`src/rtl/if_stage_pkg.sv`:
```
// Shared types and constants for the instruction-fetch stage.
// FSM encoding, vectors, NOP and IF_ID field layout.
package if_stage_pkg;

  typedef enum logic [2:0] {
    BOOT,
    REQ,
    WAIT,
    HOLD,
    DROP
  } state_t;

  localparam logic [31:0] RESET_PC = 32'h8000_0000;
  localparam logic [31:0] ILLOP_PC = 32'h8000_0004;
  localparam logic [31:0] XADR_PC  = 32'h8000_0008;

  localparam logic [31:0] NOP = 32'b0;

  localparam int PC4_HI   = 63;
  localparam int PC4_LO   = 32;
  localparam int INSTR_HI = 31;
  localparam int INSTR_LO = 0;

  function automatic logic [63:0] pack_if_id(
    input logic [31:0] pc4,
    input logic [31:0] instr
  );
    return {pc4, instr};
  endfunction

endpackage

```
`src/rtl/if_stage_pc_select.sv`:
```
// Next-PC priority mux with redirect and interrupt-take decode.
// Interrupt path present only when IF_IRQ_EN is defined.
module pc_select
  import if_stage_pkg::*;
(
  input  logic        pc_msb,
  input  logic        if_id_valid,
  input  logic        if_interrupt,
  input  logic        pc_write,
  input  logic        id_exception,
  input  logic        z,
  input  logic        jr,
  input  logic        j,
  input  logic        irq,
  input  logic [31:0] branch_target,
  input  logic [31:0] jr_target,
  input  logic [31:0] jump_target,
  output logic        take,
  output logic        irq_take,
  output logic [31:0] target
);

  // stale operands while ID stalls, so only redirect on a live slot
  assign take = if_id_valid & pc_write
              & (id_exception | z | jr | j);

`ifdef IF_IRQ_EN
  // kernel mode masks irq; a redirect wins this cycle
  assign irq_take = irq & ~pc_msb & ~take
                  & pc_write & ~if_interrupt;
`else
  logic irq_unused;
  assign irq_take   = 1'b0;
  assign irq_unused = irq ^ pc_msb ^ if_interrupt;
`endif

  // exception > branch > jr > jump, interrupt vector overrides
  always_comb begin
    target = jump_target;
    if (id_exception)
      target = ILLOP_PC;
    else if (z)
      target = branch_target;
    else if (jr)
      target = jr_target;
`ifdef IF_IRQ_EN
    if (irq_take)
      target = XADR_PC;
`endif
  end

endmodule

```
`src/rtl/if_stage.sv`:
```
// Instruction-fetch stage: PC, single-outstanding fetch FSM, IF_ID.
// Define IF_IRQ_EN to enable interrupt bubble injection.
module if_stage
  import if_stage_pkg::*;
(
  input  logic        clk,
  input  logic        reset,
  output logic        imem_req,
  output logic [31:0] imem_addr,
  input  logic [31:0] imem_rdata,
  input  logic        imem_valid,
  input  logic        Z,
  input  logic        J,
  input  logic        JR,
  input  logic        PC_IF_ID_Write,
  input  logic        ID_exception,
  input  logic [31:0] branch_target,
  input  logic [31:0] jump_target,
  input  logic [31:0] jr_target,
  input  logic        irq,
  output logic [63:0] IF_ID,
  output logic        IF_ID_valid,
  output logic        IF_interrupt
);

  state_t      state;
  logic [31:0] pc;
  logic [31:0] pc_plus4;
  logic [31:0] hold_buf;
  logic [31:0] fetch_word;
  logic [31:0] target;
  logic        take;
  logic        irq_take;
  logic        ev;
  logic        fetch_write;

  pc_select u_sel (
    .pc_msb        (pc[31]),
    .if_id_valid   (IF_ID_valid),
    .if_interrupt  (IF_interrupt),
    .pc_write      (PC_IF_ID_Write),
    .id_exception  (ID_exception),
    .z             (Z),
    .jr            (JR),
    .j             (J),
    .irq           (irq),
    .branch_target (branch_target),
    .jr_target     (jr_target),
    .jump_target   (jump_target),
    .take          (take),
    .irq_take      (irq_take),
    .target        (target)
  );

  assign pc_plus4  = pc + 32'd4;
  assign ev        = take | irq_take;
  assign imem_req  = (state == REQ);
  assign imem_addr = pc;

  assign fetch_word = (state == HOLD) ? hold_buf
                                      : imem_rdata;

  assign fetch_write = ~ev & PC_IF_ID_Write
    & (((state == WAIT) & imem_valid)
       | (state == HOLD));

  // fetch sequencing: one request in flight, park word on stall
  always_ff @(posedge clk or posedge reset) begin
    if (reset) begin
      state    <= BOOT;
      hold_buf <= NOP;
    end else begin
      unique case (state)
        BOOT: state <= REQ;
        REQ:  state <= ev ? DROP : WAIT;
        WAIT: begin
          if (imem_valid) begin
            if (ev || PC_IF_ID_Write) begin
              state <= REQ;
            end else begin
              hold_buf <= imem_rdata;
              state    <= HOLD;
            end
          end else if (ev) begin
            state <= DROP;
          end
        end
        HOLD: if (ev || PC_IF_ID_Write) state <= REQ;
        DROP: if (imem_valid) state <= REQ;
        default: state <= BOOT;
      endcase
    end
  end

  // PC and IF_ID: redirect/bubble beats a normal write
  always_ff @(posedge clk or posedge reset) begin
    if (reset) begin
      pc          <= RESET_PC;
      IF_ID       <= '0;
      IF_ID_valid <= 1'b0;
    end else if (ev) begin
      pc          <= target;
      IF_ID_valid <= 1'b0;
      IF_ID       <= irq_take ? pack_if_id(pc_plus4, NOP)
                              : '0;
    end else if (fetch_write) begin
      pc          <= pc_plus4;
      IF_ID_valid <= 1'b1;
      IF_ID       <= pack_if_id(pc_plus4, fetch_word);
    end
  end

`ifdef IF_IRQ_EN
  // bubble tag, cleared by the next real IF_ID write
  always_ff @(posedge clk or posedge reset) begin
    if (reset)
      IF_interrupt <= 1'b0;
    else if (irq_take)
      IF_interrupt <= 1'b1;
    else if (fetch_write)
      IF_interrupt <= 1'b0;
  end
`else
  assign IF_interrupt = 1'b0;
`endif

endmodule

```
`config.mk`:
```
export PLATFORM = asap7
export DESIGN_NAME = if_stage
export DESIGN_NICKNAME = d
export VERILOG_FILES = /design/src/rtl/if_stage_pkg.sv /design/src/rtl/if_stage_pc_select.sv /design/src/rtl/if_stage.sv
export SDC_FILE = /design/constraint.sdc
export NUM_CORES = 1
export LEC_CHECK = 0
export BUFFER_PORTS_ARGS = -buffer_cell BUFx2_ASAP7_75t_R
export CORE_ASPECT_RATIO = 1.1
export CORE_MARGIN = 1
export CORE_UTILIZATION = 55
export CORNER = BC
export DETAILED_ROUTE_END_ITERATION = 16
export GPL_TIMING_DRIVEN = 0
export PLACE_DENSITY = 0.94
export SKIP_LAST_GASP = 1
export SLEW_MARGIN = 20
export SYNTH_ARGS = -nofsm -noshare
export SYNTH_HDL_FRONTEND = slang
export SYNTH_SLANG_ARGS = --single-unit
export TNS_END_PERCENT = 10
```
`constraint.sdc`:
```
# times in ps, capacitances in fF
create_clock -name clk -period 645 [get_ports clk]
set_clock_uncertainty 5 [all_clocks]
set_input_delay 129 -clock clk [delete_from_list [all_inputs] [get_ports clk]]
set_output_delay 129 -clock clk [all_outputs]
set_load 0.5 [all_outputs]
```
==> results of run 1 <==
-- layout make-up --
type / count / area [um^2] / share of cell area, %
multi-input cells: 536 / 54.1 / 37.2
flip-flops and latches: 132 / 50.0 / 34.4
repair buffers: 234 / 17.6 / 12.1
tie cells: 133 / 5.82 / 4.00
inverters: 113 / 4.97 / 3.42
plain buffers: 64 / 4.75 / 3.27
clock buffers: 19 / 3.78 / 2.60
well taps: 110 / 3.21 / 2.21
clock inverters: 13 / 1.18 / 0.812
-- metrics by stage --
step / power, mW / util [%] / instances / hold WS, ps / instance area, um^2
global placement: 1.38 / 68.9 / 1320 / 41.2 / 140
floorplan: 1.17 / - / 978 / 39.5 / 120
detailed placement: 1.39 / 69.2 / 1322 / 41.4 / 140
CTS: 1.71 / 71.7 / 1354 / 41.6 / 145
global route: 1.76 / 71.7 / 1354 / 42.9 / 145
finish: 1.71 / 71.7 / 1354 / 41.6 / 145
-- cell usage after synthesis, types with 18 or more instances --
master                   instances
DFFASRHQNx1_ASAP7_75t_R        132
INVx1_ASAP7_75t_R              113
AO21x1_ASAP7_75t_R              91
NAND2x1_ASAP7_75t_R             87
BUFx2_ASAP7_75t_R               62
OA211x2_ASAP7_75t_R             60
OR2x2_ASAP7_75t_R               55
AND2x2_ASAP7_75t_R              47
OA21x2_ASAP7_75t_R              43
OR3x1_ASAP7_75t_R               25
OR4x1_ASAP7_75t_R               18
-- worst max-delay path: stages, from the launching register on --
cell and delay, ps:
DFFASRHQNx1_ASAP7_75t_R 39, BUFx2_ASAP7_75t_R 25, BUFx2_ASAP7_75t_R 32, INVx1_ASAP7_75t_R 17, BUFx2_ASAP7_75t_R 17
-- registers in the layout, summed over array words and instances (netlist names) --
| signal | flops |
|---|---|
| state | 3 |
| IF_ID_valid | 1 |
| imem_addr | 32 |
| IF_ID | 64 |
| hold_buf | 32 |
-- report_power, final --
group	internal, mW	switching (mW)
Sequential	0.499	0.104
Combinational	0.426	0.364
Clock	0.177	0.141
-- metal layers --
layer  wire length [um]  part of all wire, %  global-route usage [%]
M2                  822                   28                    26.9
M3                 1440                   49                    27.9
M4                  527                   18                    6.58
M5                  123                  4.2                    3.96
M6                    4                 0.14                       0
M7                    0                    0                       0
-- cell families (layout without fill, tap and decap cells) --
| group | after synthesis | after routing | share of synthesized area [%] |
|---|---|---|---|
| AOI/OAI and AO/OA | 254 | 254 | 24.1 |
| xor gates and xnor gates | 18 | 18 | 2.53 |
| buffers and inverters | 177 | 443 | 8.51 |
| DFF | 132 | 132 | 43.9 |
| other | 2 | 133 | 0.0768 |
| and+or+nand+nor | 264 | 264 | 20.9 |
-- final timing paths --
check	startpoint	endpoint	slack, ps	cells past startpoint
setup / recovery	imem_addr[14]$_DFFE_PP0P_	imem_addr[14]	318	4
hold / removal	IF_ID[63]$_DFFE_PP0P_	IF_ID[63]$_DFFE_PP0P_	42	2
setup reg to reg	imem_addr[3]$_DFFE_PP0P_	imem_addr[27]$_DFFE_PP0P_	388	6
hold reg to reg	IF_ID[63]$_DFFE_PP0P_	IF_ID[63]$_DFFE_PP0P_	42	2
max in group asynchronous	reset	imem_addr[31]$_DFFE_PP1P_	452	3
min in group asynchronous	reset	hold_buf[10]$_DFFE_PP0P_	78	2
==> flow_summary.yaml, run 1 <==
critical_path:
  required_ps: 511
  worst-setup-path-type: "flip-flop to output port"
  worst_ep_arrival_time_ps: 193
  timing.critical_path.from_type: "flip-flop"
  timing.critical_path.to_type: "output port"
  crit_fanout: 10
global_routing:
  gr-usage-all-layers_pct: 13.3
  grt_pass1_wl_um: 4510
  first_global_vias: 8839
  grt-ovfl-total: 0
  grt_start_max_net_pins: 49
timing:
  timing.final.crit_share_pct: 50.7
  slew_viol_final: 0
  final_hold_viol_count: 0
  grt_setup_unrepaired: "no"
  timing.fmax_ghz: 3.06
  tns_ps: 0
  final_critical_period_ps: 327
  finalSetupViolCount: 0
  final_worst_setup_slack_ps: 318
  tightest_slew_ps: 134
  timing.max_slew.rel_slack_pct: 58.2
cts:
  clock-root-buffer: "BUFx4_ASAP7_75t_R"
  tritoncts: "built"
  insertion_delay_ps: 63
  post_cts.repair.setup_buffers: 0
  worst_setup_hold_path_clk_slew_ps: 12
  cts-buffers-inserted: 17
  h_tree_level_count: 4
  ctsLongestPathBuffers: 2
  cts.hold.buffers_added: 0
  tritoncts_num_sinks: 132
  post_cts.resized_instances: 0
floorplan:
  die_width_um: 15.7
  die-area_um2: 269
  floorplan.initialDensity_pct: 56.2
  core_um2: 203
  pin_count: 236
  fp.dieH_um: 17.1
  rows: 55
finish:
  relative_area_change_from_synthesis_to_final_layout_pct: 27.6
  antenna-diode-count: 0
  num-fill-cells: 938
  layout.nets: 1368
  layout.cells.most_common: "BUFx2_ASAP7_75t_R"
  most-common-layout-cells: "BUFx2_ASAP7_75t_R (294), DFFASRHQNx1_ASAP7_75t_R (132), TIEHIx1_ASAP7_75t_R (132)"
  drive_above_1_share_pct: 45.3
pwr:
  leakage_nw: 77.0
  power_density_nw_per_um2: 11800
  worst_ir_drop_vdd_mv: 3.37
synthesis:
  synth_area_per_cell_um2: 0.135
  async_flop_share_pct: 100
  synth.distinct_cells: 37
  synth_area_leaders: "DFFASRHQNx1_ASAP7_75t_R (44%), AO21x1_ASAP7_75t_R (7.0%), NAND2x1_ASAP7_75t_R (6.7%)"
  synth_top_area_cell: "DFFASRHQNx1_ASAP7_75t_R"
  mappedNetlistArea_um2: 114
  share_of_the_yosys_chip_area_belonging_to_registers_pct: 43.9
  synth-seq-cells: 132
  synth.yosys.warnings: 1
  synth_top_cell_area_share_pct: 43.9
  post_synth_inst_count: 847
  synth_top_flop_cell: "DFFASRHQNx1_ASAP7_75t_R"
placement:
  io_buffers: 232
  preCtsSetupSlack_ps: 329
  routabilityCongestion: 0.606
  hpwl_um: 2260
drt:
  detail-route-antenna-nets: 0
  routed_via_density: 7.02
  drc_errors: 0
  routed-via-count: 9509
  drtPass1Iterations: 4
  drtIter0Drc: 243
  route.detailed.wl_per_inst_um: 2.16
  routed_wirelength_um: 2920
run_status:
  status: "completed"
flow_run:
  cap_viol_max_count: 0
min_path:
  hold_path.class: "flip-flop to flip-flop"
Note: power is estimated with default switching activity, not from simulation.
==> inputs of run 2 (changes only) <==
Settings changed: CORE_UTILIZATION 55 to 49, PLACE_DENSITY 0.94 to 0.9.
Clock period 645 ps to 280 ps, I/O delays scaled along.
==> flow_summary.yaml, run 2 (synthesis results as in run 1) <==
critical_path:
  reg2reg_setup_slack_ps: 25
  reg2reg_start: "imem_addr[4]$_DFFE_PP0P_"
  timing.critical_path.from_type: "flip-flop"
  regToRegEndpoint: "imem_addr[27]$_DFFE_PP0P_"
  crit_fanout: 10
  required_ps: 219
  timing.critical_path.to_type: "output port"
  worst-setup-path-type: "flip-flop to output port"
  worst_ep_arrival_time_ps: 199
  worstRegToRegCells: 6
drt:
  drtPass1Iterations: 4
  routed_wirelength_um: 2900
  routed_via_density: 6.90
  route.detailed.wl_per_inst_um: 2.12
  routed-via-count: 9447
  detail-route-antenna-nets: 0
  drc_errors: 0
  drtIter0Drc: 208
placement:
  hpwl_um: 2300
  dpl.cell_count: 1328
  place_area_um2: 141
  routabilityCongestion: 0.587
  io_buffers: 232
pwr:
  power_density_nw_per_um2: 26900
  power.share.combinational_pct: 45.8
  worst_ir_drop_vdd_mv: 8.64
  sequentialPowerShare_pct: 34.9
  clkPwrFrac_pct: 19.3
  leakage_nw: 77.6
  post-layout-total-power_mw: 3.97
  switching_share_pct: 35.7
  power_report.internal_total_mw: 2.55
  power.switching_mw: 1.42
min_path:
  holdCritStartpoint: "imem_rdata[11]"
  holdPathEnd: "hold_buf[11]$_DFFE_PP0P_"
  hold_path.class: "primary input to flip-flop"
  holdPathStages: 2
finish:
  relative_area_change_from_synthesis_to_final_layout_pct: 29.5
  final_non_filler_cell_total: 1369
  final_design_area_no_fill_um2: 148
  most-common-layout-cells: "BUFx2_ASAP7_75t_R (303), DFFASRHQNx1_ASAP7_75t_R (132), TIEHIx1_ASAP7_75t_R (132)"
  largest_register_ff_count: 64
  regMostFlops: "IF_ID"
  drive_above_1_share_pct: 45.7
  layout.nets: 1377
  num-fill-cells: 1130
  layout.cells.most_common: "BUFx2_ASAP7_75t_R"
  antenna-diode-count: 0
cts:
  post_cts.repair.setup_buffers: 0
  tritoncts: "built"
  clock-root-buffer: "BUFx4_ASAP7_75t_R"
  ctsLongestPathBuffers: 2
  insertion_delay_ps: 67
  worst_setup_hold_path_clk_slew_ps: 13
  cts-buffers-inserted: 17
  tritoncts_num_sinks: 132
  h_tree_level_count: 4
floorplan:
  die_width_um: 16.5
  rows: 58
  fp.dieH_um: 18.0
  floorplan.initialDensity_pct: 50.3
  pin_count: 236
  die-area_um2: 298
  core_um2: 227
timing:
  slew_viol_final: 0
  final_critical_period_ps: 260
  final_hold_viol_count: 0
  timing.max_slew.rel_slack_pct: 77.6
  grt_setup_unrepaired: "no"
  finalSetupViolCount: 0
  tightest_slew_ps: 71.7
  timing.final.crit_share_pct: 92.8
  timing.fmax_ghz: 3.85
global_routing:
  first_global_vias: 8843
  grt_start_max_net_pins: 63
  gr-usage-all-layers_pct: 11.8
  grt-ovfl-total: 0
  grt_pass1_wl_um: 4510
run_status:
  status: "completed"
flow_run:
  cap_viol_max_count: 0
run 2: changes by cell type in the layout (fill, tap and decap cells not counted), sizes merged:
cell,change
INV,-5
CKINVDC,+5
BUF,+9
run 2: routing by layer:
layer,GRT usage [%],vias to the layer above,wire [um]
M7,0,-,0
M6,0,0,0
M5,3.12,0,94
M4,6.04,108,484
M3,24.1,850,1430
M2,24.6,4973,895
M1,-,3516,-
run 2: how the worst max path moves through the flow:
stage          slack [ps]                   endpoint                      start
4_1_cts                25              imem_addr[14]  imem_addr[14]$_DFFE_PP0P_
3_3_place_gp          -19  imem_addr[31]$_DFFE_PP1P_                      reset
3_5_place_dp           32  imem_addr[27]$_DFFE_PP0P_   imem_addr[3]$_DFFE_PP0P_
2_1_floorplan          45  imem_addr[31]$_DFFE_PP1P_                      reset
5_1_grt                18              imem_addr[14]  imem_addr[14]$_DFFE_PP0P_
6_report               20              imem_addr[14]  imem_addr[14]$_DFFE_PP0P_
run 2: repair_timing:
action / 4_1_cts / 5_1_grt
gates resized for setup: 0 / 0
hold endpoints to repair: 14 / 8
hold buffers: 1 / 8
run 2: worst max-delay path: stages, from the launching register on:
cell                     delay (ps)
DFFASRHQNx1_ASAP7_75t_R          39
BUFx2_ASAP7_75t_R                25
BUFx2_ASAP7_75t_R                31
INVx1_ASAP7_75t_R                18
BUFx2_ASAP7_75t_R                18
run 2: stage by stage:
step | setup TNS (ps) | hold slack (ps) | util, % | setup WS [ps]
floorplan | 0 | 39.5 | - | 44.7
global placement | -19.4 | 41.1 | 61.8 | -19.4
detailed placement | 0 | 41.4 | 62.1 | 32.4
CTS | 0 | 1.16 | 64.8 | 25.3
global route | 0 | 0.138 | 65.1 | 17.8
finish | 0 | 2.93 | 65.1 | 20.2
run 2: cell type report:
type                       instances  area [um^2]  share of cell area, %
inverter                         113         4.99                   3.38
timing repair buffer             243         18.2                   12.3
sequential                       132         50.0                   33.9
buffer                            64         4.75                   3.22
clock inverter                    13         2.38                   1.61
tap                              116         3.38                   2.29
multi-input combinational        536         54.1                   36.7
clock buffer                      19         3.83                   2.60
tie                              133         5.82                   3.94
run 2: power groups by stage:
| stage | registers (mW) | logic, mW | clock network (mW) |
|---|---|---|---|
| 6_report | 1.38 | 1.82 | 0.766 |
| 5_1_grt | 1.40 | 1.90 | 0.791 |
| 3_3_place_gp | 1.40 | 1.78 | 0 |
| 4_1_cts | 1.38 | 1.82 | 0.766 |
| 3_5_place_dp | 1.40 | 1.81 | 0 |
| 2_1_floorplan | 1.37 | 1.33 | 0 |
==> inputs of run 3 (changes only) <==
Settings changed: BUFFER_PORTS_ARGS -buffer_cell BUFx2_ASAP7_75t_R to -buffer_cell BUFx3_ASAP7_75t_R, PLACE_DENSITY 0.9 to 0.79.
==> flow_summary.yaml, run 3 (synthesis results as in run 1) <==
run_status:
  status: "completed"
finish:
  layout.cells.most_common: "BUFx3_ASAP7_75t_R"
  regMostFlops: "IF_ID"
  layout.core_utilization_pct: 66.1
  num-fill-cells: 1263
  layout.nets: 1372
  relative_area_change_from_synthesis_to_final_layout_pct: 31.4
  drive_above_1_share_pct: 45.4
  antenna-diode-count: 0
  largest_register_ff_count: 64
  most-common-layout-cells: "BUFx3_ASAP7_75t_R (233), DFFASRHQNx1_ASAP7_75t_R (132), TIEHIx1_ASAP7_75t_R (132)"
critical_path:
  timing.critical_path.to_type: "flip-flop"
  required_ps: 320
  worst_ep_arrival_time_ps: 295
  worst-setup-path-type: "flip-flop to flip-flop"
  crit_fanout: 10
  timing.critical_path.from_type: "flip-flop"
floorplan:
  core_um2: 227
  fp.dieH_um: 18.0
  floorplan.initialDensity_pct: 50.3
  rows: 58
  pin_count: 236
  die_width_um: 16.5
  die-area_um2: 298
pwr:
  power_density_nw_per_um2: 27000
  leakage_nw: 82.5
  worst_ir_drop_vdd_mv: 7.20
  post-layout-total-power_mw: 4.04
timing:
  timing.fmax_ghz: 3.92
  final_critical_period_ps: 255
  whs_ps: 2.86
  tightest_slew_ps: 83.2
  timing.max_slew.rel_slack_pct: 74.0
  final_hold_viol_count: 0
  grt_setup_unrepaired: "no"
  slew_viol_final: 0
  tns_ps: 0
  finalSetupViolCount: 0
  timing.final.crit_share_pct: 91.2
cts:
  cts.hold.buffers_added: 1
  worst_setup_hold_path_clk_slew_ps: 12
  clock-root-buffer: "BUFx4_ASAP7_75t_R"
  post_cts.resized_instances: 0
  insertion_delay_ps: 62
  ctsLongestPathBuffers: 2
  post_cts.repair.setup_buffers: 0
  h_tree_level_count: 4
  cts-buffers-inserted: 17
  tritoncts_num_sinks: 132
  tritoncts: "built"
drt:
  routed_via_density: 6.81
  drc_errors: 0
  detail-route-antenna-nets: 0
  routed-via-count: 9293
  routed_wirelength_um: 2890
  route.detailed.wl_per_inst_um: 2.12
  drtIter0Drc: 228
  drtPass1Iterations: 4
placement:
  hpwl_um: 2310
  io_buffers: 232
  routabilityCongestion: 0.599
min_path:
  hold_path.class: "primary input to flip-flop"
global_routing:
  grt-ovfl-total: 0
  gr-usage-all-layers_pct: 11.7
  grt_pass1_wl_um: 4480
  grt_start_max_net_pins: 55
  first_global_vias: 8473
flow_run:
  cap_viol_max_count: 0
==> run 3: cell count changes in the layout (fill, tap and decap cells not counted) <==
cell                      before  now
CKINVDCx6p67_ASAP7_75t_R       1    0
BUFx12_ASAP7_75t_R             2    1
INVx5_ASAP7_75t_R              5    4
INVx4_ASAP7_75t_R              2    3
BUFx2_ASAP7_75t_R            303   66
BUFx8_ASAP7_75t_R              0    1
INVx3_ASAP7_75t_R              2    5
CKINVDCx5p33_ASAP7_75t_R       4    2
BUFx3_ASAP7_75t_R              1  233
==> run 3: through the flow <==
stage	cells	setup slack (ps)	area [um^2]
after global placement	1326	-23.3	143
final	1364	24.6	150
after CTS	1361	26.0	149
after floorplan	978	44.7	120
after global routing	1364	19.6	150
after detailed placement	1328	31.6	144
==> run 3: cell type report <==
cell class | count | area, um^2 | area share [%]
plain buffers | 64 | 4.75 | 3.18
clock inverters | 13 | 1.59 | 1.06
clock buffers | 19 | 3.78 | 2.52
tie cells | 133 | 5.82 | 3.89
repair buffers | 238 | 21.2 | 14.2
multi-input cells | 536 | 54.1 | 36.2
inverters | 113 | 4.99 | 3.33
flip-flops and latches | 132 | 50.0 | 33.4
well taps | 116 | 3.38 | 2.26
==> run 3: routing by layer <==
layer	wire, um	global-route usage [%]	vias to the layer above
M2	955	25.0	4976
M1	-	-	3506
M6	0	0	0
M5	78	2.89	0
M4	457	6.22	102
M7	0	0	-
M3	1400	23.5	709
==> run 3: final timing paths <==
path                                               start                   endpoint  slack (ps)  depth (start not counted)
worst min register to register     IF_ID[60]$_DFFE_PP0P_      IF_ID[60]$_DFFE_PP0P_          42                          2
min in group asynchronous                          reset      IF_ID[12]$_DFFE_PP0P_           8                          3
max in group asynchronous                          reset  imem_addr[31]$_DFFE_PP1P_         151                          5
worst min-delay path                      imem_rdata[21]   hold_buf[21]$_DFFE_PP0P_           3                          2
worst max-delay path            imem_addr[3]$_DFFE_PP0P_  imem_addr[27]$_DFFE_PP0P_          25                          6
worst max register to register  imem_addr[3]$_DFFE_PP0P_  imem_addr[27]$_DFFE_PP0P_          25                          6
==> run 3: critical path, stage by stage (launching register included) <==
cell and delay (ps):
DFFASRHQNx1_ASAP7_75t_R 54, OR5x1_ASAP7_75t_R 40, OR3x1_ASAP7_75t_R 28, BUFx2_ASAP7_75t_R 25, OR3x1_ASAP7_75t_R 37, OA33x2_ASAP7_75t_R 36, OAI22x1_ASAP7_75t_R 11
==> run 3: power by group <==
group	switching [mW]	internal [mW]	leakage [nW]	total (mW)
clock network	0.327	0.407	4.48	0.733
logic	0.840	1.09	63.1	1.93
registers	0.233	1.15	14.9	1.38
